**config.mk**
```make
export PLATFORM = asap7
export DESIGN_NAME = cube_root_ctrl
export DESIGN_NICKNAME = d
export VERILOG_FILES = /design/src/rtl/cube_root_ctrl.sv
export SDC_FILE = /design/constraint.sdc
export NUM_CORES = 1
export LEC_CHECK = 0
export BUFFER_PORTS_ARGS = -buffer_cell BUFx2_ASAP7_75t_R
export CORE_MARGIN = 1
export CORE_UTILIZATION = 30
export CORNER = TC
export CTS_BUF_LIST = BUFx8_ASAP7_75t_R
export DETAILED_ROUTE_END_ITERATION = 7
export SLEW_MARGIN = 25
export SYNTH_ARGS = -nofsm -noshare
export SYNTH_HDL_FRONTEND = slang
export SYNTH_SLANG_ARGS = --single-unit
```
**constraint.sdc**
```tcl
# times in ps, capacitances in fF
create_clock -name clk -period 1700 [get_ports clk]
set_clock_uncertainty 5 [all_clocks]
set_input_delay 255 -clock clk [delete_from_list [all_inputs] [get_ports clk]]
set_output_delay 255 -clock clk [all_outputs]
set_load 5 [all_outputs]
```
**src/rtl/cube_root_ctrl.sv**
```systemverilog
// cube_root_ctrl: sequencer that drives a digit-serial cube-root datapath and captures the root
module cube_root_ctrl #(
  parameter int ITERS = 11,
  parameter int ROOT_W = 11
) (
  input  logic              clk,
  input  logic              reset,
  input  logic              start,
  input  logic [31:0]       operand,
  input  logic [ROOT_W-1:0] root_in,
  output logic [31:0]       in,
  output logic [32:0]       factor,
  output logic [3:0]        iter,
  output logic              clear,
  output logic              busy,
  output logic              done,
  output logic [ROOT_W-1:0] root
);
  typedef enum logic [1:0] {IDLE, LOAD, RUN, CAPTURE} state_t;
  state_t state, state_n;
  logic [3:0] iter_n;
  logic [32:0] y;
  // next state, next iteration index, datapath controls and trial factor
  always_comb begin
    state_n = state;
    iter_n = 4'd0;
    case (state)
      IDLE: if (start) begin
        state_n = LOAD;
        iter_n = 4'(ITERS - 1);
      end
      LOAD: begin
        state_n = RUN;
        iter_n = 4'(ITERS - 1);
      end
      RUN: begin
        state_n = iter == 4'd0 ? CAPTURE : RUN;
        iter_n = iter == 4'd0 ? 4'd0 : iter - 4'd1;
      end
      default: state_n = IDLE;
    endcase
    clear = state == IDLE || state == LOAD;
    busy = state != IDLE;
    y = {{(33 - ROOT_W){1'b0}}, root_in};
    factor = clear ? 33'd1 : 33'd12 * y * y + 33'd6 * y + 33'd1;
  end
  // state, operand latch, iteration counter and result capture
  always_ff @(posedge clk) begin
    if (reset) begin
      state <= IDLE;
      in <= 32'd0;
      iter <= 4'd0;
      done <= 1'b0;
      root <= '0;
    end else begin
      state <= state_n;
      iter <= iter_n;
      done <= state == CAPTURE;
      if (state == IDLE && start) in <= operand;
      if (state == CAPTURE) root <= root_in;
    end
  end
endmodule

```
==> impl_metrics.py, run 1 <==
metrics = {
    "critical_path": {
        "critical-path-top-delay-family": "adder cells",
        "cpMostUsedCell": "FAx1",
        "crit_slowest_cell": "FAx1",
        "r2r-start": "state[1]",
        "crit_fanout": 17,
        "crit_path_start": "root_in[4]",
        "critical_path.max_stage_delay_ps": 64,
        "worstSetupStartpointType": "input port",
        "cp-end-kind": "primary output",
        "path_buf_inv": 6,
        "path_class": "in2out",
        "worstPathRequired_ps": 1440,
        "cp.arrival_ps": 1349,
    },
    "timing": {
        "setup_viol": 0,
        "setup_ws_ps": 91.1,
        "tightest_slew_ps": 215,
        "min_period_ps": 1609,
        "drv_slew": 0,
        "slew_headroom_pct": 32.7,
        "fin_setup_tns_ps": 0,
        "fmax_mhz": 622,
        "final-hold-violation-count": 0,
        "rsz0062_at_grt": "false",
        "period_share_pct": 94.6,
    },
    "place": {
        "port_buffers": 120,
        "dpl_worst_slack_ps": 93.7,
        "place_area_um2": 124,
        "dp_hpwl_mm": 2.09,
        "gp_congestion": 0.565,
    },
    "job": {
        "maxCapViolations": 0,
    },
    "final_layout": {
        "syn_to_final_growth_pct": 9.13,
        "antennaDiodeCount": 0,
        "fin_nets": 1254,
        "drive_gt1_share_pct": 39.4,
        "stdcell_area_um2": 126,
        "final_util_pct": 33.1,
    },
    "detailed_routing": {
        "routed_wl_mm": 2.62,
        "via_count": 8602,
        "drcViolationCount": 0,
        "vias_per_cell": 6.82,
        "dr.pass1.iters": 4,
        "drt_iter0_drc": 238,
        "ant_nets": 0,
        "wire_per_inst_um": 2.08,
    },
    "floorplanning": {
        "die_x_um": 21.6,
        "core-area_um2": 380,
        "die_h_um": 21.6,
        "io_pins": 129,
        "dieArea_um2": 467,
        "initial_core_util_pct": 30.3,
        "rows": 72,
    },
    "min_path": {
        "min_path_type": "reg2reg",
        "min_from": "root[7]",
    },
    "yosys": {
        "ys_ff_latch": 50,
        "yosysUniqueCellTypes": 42,
        "synth_ff_type": "DFFHQNx1",
        "synth_commonest_cells": "209 x INVx1, 109 x AND2x2, 94 x NAND2x1",
        "synth_most_common_cell": "INVx1",
        "yosysTopAreaCell": "FAx1",
        "netlist_area_um2": 115,
        "synth_top_area_share_pct": 16.3,
        "synth.avg_cell_area_um2": 0.110,
        "yosysWarnings": 1,
        "synthCells": 1045,
        "synth.area.top_cells": "FAx1 16%, DFFHQNx1 13%, AND2x2 8.3%, INVx1 7.9%, NAND2x1 7.1%",
        "async_flop_share_pct": 0,
        "ys_seq_area_share_pct": 12.6,
    },
    "global_routing": {
        "m2_usage_pct": 16.4,
        "grt.busiest_layer": "M2",
        "grt_start_max_net_pins": 37,
        "grt_pass1_vias": 8056,
        "m3_usage_pct": 14.4,
        "grt_pass1_wl_mm": 4.13,
        "grt_usage_pct": 6.75,
        "overflow": 0,
        "globalRoutem4Util_pct": 0.953,
    },
    "clocking": {
        "cts_tree": "built",
        "clk_pin_slew_ps": 19,
        "cts.sinks": 50,
        "cts_max_path_buffers": 2,
        "cts_htree_levels": 2,
        "cts-root-buf": "BUFx8",
        "clock_latency_ps": 49,
        "hold_buffers": 0,
        "cts-buffers-inserted": 5,
        "cts_resized": 0,
        "cts_setup_buffers": 0,
    },
    "status": {
        "status": "complete, no violations",
    },
}
==> final cells by class <==
class	count	area (um2)
clock buffer	6	1.05
clock inverter	2	0.394
fill	1832	254
inverter	213	9.37
multi-input combinational	704	85.6
sequential	50	14.6
tap	144	4.20
tie	8	0.350
timing repair buffer	134	10.3
==> logic make-up (layout without fill, tap and decap cells) <==
kind of cell             after synthesis  in the layout  synth area share (%)
AO/OA/AOI/OAI                        197            197                  20.2
AND/OR/NAND/NOR                      325            325                  25.6
other                                  2              8                0.0759
buffers and inverters                289            355                  13.1
flip-flops                            50             50                  12.6
XOR/XNOR                              72             72                  10.0
adder cells (fa/ha/maj)              110            110                  18.3
==> path summary, 6_finish.rpt <==
kind                endpoint  slack (ps)  cells after the start
hold / removal       root[7]          61                      2
setup / recovery  factor[25]          91                     29
setup reg to reg     root[0]        1340                      3
hold reg to reg      root[7]          61                      2
==> cell usage in the layout (no fill, tap or decap), types with 3 or more instances in the layout <==
cell type / Yosys / layout
INVx1: 209 / 209
BUFx2: 69 / 120
AND2x2: 109 / 109
NAND2x1: 94 / 94
FAx1: 92 / 92
DFFHQNx1: 50 / 50
XNOR2x2: 46 / 46
OA211x2: 45 / 45
AO21x1: 44 / 44
AND3x1: 34 / 34
NOR2x1: 33 / 33
OA21x2: 30 / 30
XOR2x2: 25 / 25
OR3x1: 19 / 19
MAJx2: 18 / 18
AO22x1: 17 / 17
OAI21x1: 17 / 17
AO32x1: 11 / 11
BUFx3: 6 / 11
OR2x2: 9 / 9
NOR3x1: 9 / 9
TIELOx1: 1 / 7
AOI21x1: 6 / 6
AND4x1: 6 / 6
BUFx8: 0 / 6
OR4x1: 5 / 5
AO221x1: 5 / 5
INVx2: 4 / 4
AOI22x1: 4 / 4
AO31x2: 4 / 4
AOI211x1: 4 / 4
OR5x1: 3 / 3
OA221x2: 3 / 3
BUFx10: 0 / 3
==> per-layer routing <==
| layer | wire (um) | vias up |
|---|---|---|
| M7 | 0 | - |
| M6 | 0 | 0 |
| M5 | 54 | 0 |
| M4 | 222 | 70 |
| M3 | 1330 | 461 |
| M2 | 1010 | 4840 |
| M1 | - | 3231 |
==> tightest hold or removal path, cell delays in order, from the launching register on <==
cell,delay [ps]
DFFHQNx1,49
INVx1,10
AO22x1,22
==> flip-flops by register name, indices dropped and copies added (netlist names) <==
signal	count
state	2
root	11
in	32
iter	4
done	1
==> metrics by stage <==
step / instances / hold slack [ps]
finish: 1261 / 61.4
global route: 1261 / 63.1
floorplan: 1051 / 62.8
CTS: 1261 / 61.6
global placement: 1250 / 61.2
detailed placement: 1253 / 61.4
Power of run 1 is left out: the tool's default activity adds up to more than one toggle a clock period on the data nets, which glitch-free logic cannot reach.
==> run 2: changes to the inputs <==
TNS_END_PERCENT = 20   (was unset)
clock period = 1360 ps   (was 1700 ps; I/O delays follow)
==> impl_metrics.py, run 2 (synthesized netlist as in run 1, its figures left out) <==
metrics = {
    "status": {
        "status": "complete, no violations",
    },
    "job": {
        "maxCapViolations": 0,
    },
    "detailed_routing": {
        "wl_m4_um": 210,
        "drcViolationCount": 0,
        "ant_nets": 0,
        "via_count": 8907,
        "drt_iter0_drc": 234,
        "vias_per_cell": 6.57,
        "route.m3.wl_mm": 1.40,
        "dr.pass1.iters": 4,
        "wire_per_inst_um": 1.95,
        "m2_length_um": 983,
        "routed_wl_mm": 2.65,
    },
    "final_layout": {
        "largest_register_ffs": 32,
        "final_common_cell": "INVx1",
        "antennaDiodeCount": 0,
        "drive_gt1_share_pct": 44.3,
        "layout_common_cells": "207 x INVx1, 109 x BUFx2, 106 x AND2x2, 106 x BUFx3, 94 x NAND2x1",
        "stdcell_area_um2": 135,
        "syn_to_final_growth_pct": 17.0,
        "fin_nets": 1350,
        "top_register": "in",
        "largestRegisters": "in: 32 flops, root: 11 flops, iter: 4 flops",
        "fin_cells": 1356,
    },
    "clocking": {
        "cts_htree_levels": 2,
        "cts_max_path_buffers": 2,
        "cts.sinks": 50,
        "cts-buffers-inserted": 5,
        "cts-root-buf": "BUFx8",
        "cts_tree": "built",
        "hold_buffers": 0,
        "clock_latency_ps": 48,
        "clk_pin_slew_ps": 19,
    },
    "floorplanning": {
        "core-area_um2": 380,
        "rows": 72,
        "die_x_um": 21.6,
        "dieArea_um2": 467,
        "die_h_um": 21.6,
        "io_pins": 129,
        "initial_core_util_pct": 30.3,
    },
    "critical_path": {
        "cpMostUsedCell": "FAx1",
        "path_buf_inv": 7,
        "critical_path.max_stage_delay_ps": 58,
        "critical-path-top-delay-family": "adder cells",
        "path_class": "in2out",
        "worstPathRequired_ps": 1151,
        "crit_slowest_cell": "FAx1",
        "cp-end-kind": "primary output",
        "worstSetupStartpointType": "input port",
        "cp.arrival_ps": 1149,
        "crit_fanout": 3,
    },
    "timing": {
        "setup_viol": 0,
        "final-hold-violation-count": 0,
        "min_period_ps": 1358,
        "period_share_pct": 99.9,
        "tightest_slew_ps": 220,
        "drv_slew": 0,
        "rsz0062_at_grt": "true",
        "fmax_mhz": 736,
        "slew_headroom_pct": 31.1,
    },
    "place": {
        "dp_cells": 1339,
        "gp_congestion": 0.587,
        "port_buffers": 120,
        "place_area_um2": 132,
        "dp_hpwl_mm": 2.21,
    },
    "global_routing": {
        "grt_start_max_net_pins": 65,
        "grt_pass1_wl_mm": 4.26,
        "overflow": 0,
        "grt_usage_pct": 6.91,
        "grt_pass1_vias": 8614,
    },
    "min_path": {
        "min_path_type": "reg2reg",
    },
}
run 2: cell count changes in the layout (fill, tap and decap cells not counted), moves of 3 or more:
cell	before	now
BUFx6f	0	9
BUFx3	11	106
AND2x2	109	106
AND2x4	0	3
BUFx4f	0	4
BUFx2	120	109
BUFx10	3	0
run 2: area by class of cell:
| class | count | area, um2 |
|---|---|---|
| Fill cell | 1868 | 245 |
| Multi-Input combinational cell | 704 | 85.7 |
| Timing Repair Buffer | 230 | 19.5 |
| Sequential cell | 50 | 14.6 |
| Inverter | 213 | 9.45 |
| Tap cell | 144 | 4.20 |
| Clock buffer | 5 | 0.875 |
| Tie cell | 8 | 0.350 |
| Clock inverter | 2 | 0.175 |
run 2: timing repair:
action,in CTS,in global routing
setup buffers,7,3
gates cloned,0,0
pin swaps,29,14
resized for setup,29,12
setup endpoints to repair,5,8
run 2: final timing paths:
| path | start | end | slack, ps | cells after the start |
|---|---|---|---|---|
| max reg2reg | state[1] | root[0] | 992 | 3 |
| min reg2reg | root[5] | root[5] | 61 | 2 |
| min | root[5] | root[5] | 61 | 2 |
| max | root_in[0] | factor[23] | 2 | 30 |
run 2: worst min-delay path, delay by kind of cell (launching register included):
family | cells | cell delay (ps)
AOI/OAI and AO/OA | 1 | 22
buffers and inverters | 1 | 10
DFF | 1 | 49
run 2: through the flow:
stage / setup TNS [ps] / hold WS (ps) / setup slack, ps / utilization, %
2_1_floorplan: 0 / 62.8 / 10.6 / -
3_3_place_gp: -38.9 / 61.0 / -12.7 / 34.7
3_5_place_dp: -73.7 / 61.5 / -21.3 / 34.7
4_1_cts: -14.3 / 61.7 / -5.65 / 35.3
5_1_grt: -168 / 63.6 / -39.8 / 35.5
6_report: 0 / 61.2 / 1.89 / 35.5
run 2: layer usage:
layer  share of wire [%]  track usage, %  vias up
M7                     0               0        -
M6                     0               0        0
M5                   2.2           0.719        0
M4                   7.9            1.09       67
M3                    53            15.5      481
M2                    37            15.8     4940
M1                     -               -     3419
Power of run 2 is left out for the same reason.
==> run 3: changes to the inputs <==
CAP_MARGIN = 10   (was unset)
CTS_BUF_LIST = BUFx16f_ASAP7_75t_R   (was BUFx8_ASAP7_75t_R)
==> impl_metrics.py, run 3 (synthesized netlist as in run 1, its figures left out) <==
metrics = {
    "status": {
        "status": "finished, violations left",
        "violations": "setup timing",
    },
    "critical_path": {
        "critical_path.max_stage_delay_ps": 59,
        "worstPathRequired_ps": 1151,
        "cp-end-kind": "primary output",
        "worstSetupStartpointType": "input port",
        "path_class": "in2out",
        "cpMostUsedCell": "FAx1",
        "crit_path_start": "root_in[0]",
        "cp.arrival_ps": 1151,
        "path_buf_inv": 7,
        "critical-path-top-delay-family": "adder cells",
        "crit_slowest_cell": "FAx1",
        "r2r-start": "state[1]",
        "crit_fanout": 3,
    },
    "timing": {
        "setup_ws_ps": -0.0109,
        "min_period_ps": 1360,
        "period_share_pct": 100,
        "setup_viol": 1,
        "drv_slew": 0,
        "fmax_mhz": 735,
        "final-hold-violation-count": 0,
        "tightest_slew_ps": 220,
        "slew_headroom_pct": 31.2,
        "holdWs_ps": 61.3,
        "rsz0062_at_grt": "true",
    },
    "final_layout": {
        "largestRegisters": "in: 32 flops, root: 11 flops, iter: 4 flops",
        "layout_common_cells": "207 x INVx1, 109 x BUFx2, 106 x AND2x2, 106 x BUFx3, 94 x NAND2x1",
        "final_common_cell": "INVx1",
        "largest_register_ffs": 32,
        "antennaDiodeCount": 0,
        "top_register": "in",
        "fin_nets": 1350,
        "syn_to_final_growth_pct": 17.6,
        "drive_gt1_share_pct": 44.3,
    },
    "global_routing": {
        "overflow": 0,
        "grt_usage_pct": 6.91,
        "grt_pass1_wl_mm": 4.26,
        "grt_start_max_net_pins": 65,
        "grt_pass1_vias": 8615,
    },
    "floorplanning": {
        "io_pins": 129,
        "dieArea_um2": 467,
        "rows": 72,
        "core-area_um2": 380,
        "die_x_um": 21.6,
        "die_h_um": 21.6,
        "initial_core_util_pct": 30.3,
    },
    "detailed_routing": {
        "drt_iter0_drc": 239,
        "ant_nets": 0,
        "wire_per_inst_um": 1.96,
        "route.m3.wl_mm": 1.40,
        "vias_per_cell": 6.59,
        "drcViolationCount": 0,
        "wl_m4_um": 215,
        "via_count": 8937,
        "routed_wl_mm": 2.66,
        "dr.pass1.iters": 4,
        "m2_length_um": 983,
    },
    "place": {
        "dp_hpwl_mm": 2.21,
        "gp_congestion": 0.587,
        "port_buffers": 120,
    },
    "clocking": {
        "cts_max_path_buffers": 2,
        "clk_pin_slew_ps": 12,
        "hold_buffers": 0,
        "clock_latency_ps": 40,
        "cts-buffers-inserted": 5,
        "cts_tree": "built",
        "cts_htree_levels": 2,
        "cts-root-buf": "BUFx16f",
        "cts.sinks": 50,
    },
    "job": {
        "maxCapViolations": 0,
    },
    "min_path": {
        "min_path_type": "reg2reg",
        "min_from": "root[5]",
    },
}
## run 3: changes by cell type in the layout (fill, tap and decap cells not counted)
cell / previous run / this run
BUFx16f: 0 / 5
BUFx8: 5 / 0
## run 3: stage by stage
stage / util [%] / std cells / cell area (um2) / TNS [ps] / worst slack, ps
CTS: 35.5 / 1353 / 135 / -14.3 / -5.65
global placement: 34.7 / 1339 / 132 / -38.9 / -12.7
global route: 35.7 / 1356 / 136 / -168 / -39.8
detailed placement: 34.7 / 1339 / 132 / -73.7 / -21.3
finish: 35.7 / 1356 / 136 / -0.0109 / -0.0109
floorplan: - / 1051 / 116 / 0 / 10.6
## run 3: cell type report
cell class	instances	area, um2
clock inverters	2	0.175
flip-flops and latches	50	14.6
inverters	213	9.45
clock buffers	5	1.60
repair buffers	230	19.5
fillers	1865	244
tie cells	8	0.350
multi-input cells	704	85.7
well taps	144	4.20
## run 3: path summary, 6_finish.rpt
check	endpoint	slack (ps)	cells past startpoint
worst max-delay path	factor[23]	-0.01	30
worst min-delay path	root[5]	61	2
worst max register to register	root[0]	991	3
worst min register to register	root[5]	61	2
## run 3: layer usage
layer / vias to the layer above / track usage (%) / share of wire [%]
M7: - / 0 / 0
M6: 0 / 0 / 0
M5: 0 / 0.719 / 2.1
M4: 67 / 1.09 / 8.1
M3: 479 / 15.5 / 53
M2: 4972 / 15.8 / 37
M1: 3419 / - / -
## run 3: timing repair
action	CTS	global route
resized for setup	29	12
endpoints found under the setup margin	5	8
gates cloned	0	0
pin swaps	29	14
setup buffers	7	3
## run 3: worst reg2reg max path, delay by kind of cell, from the launching register on
kind,cells,stage delay (ps)
buf+inv,1,130
flops,1,106
simple gates,1,82
compound gates,1,34
Power of run 3 is left out for the same reason.
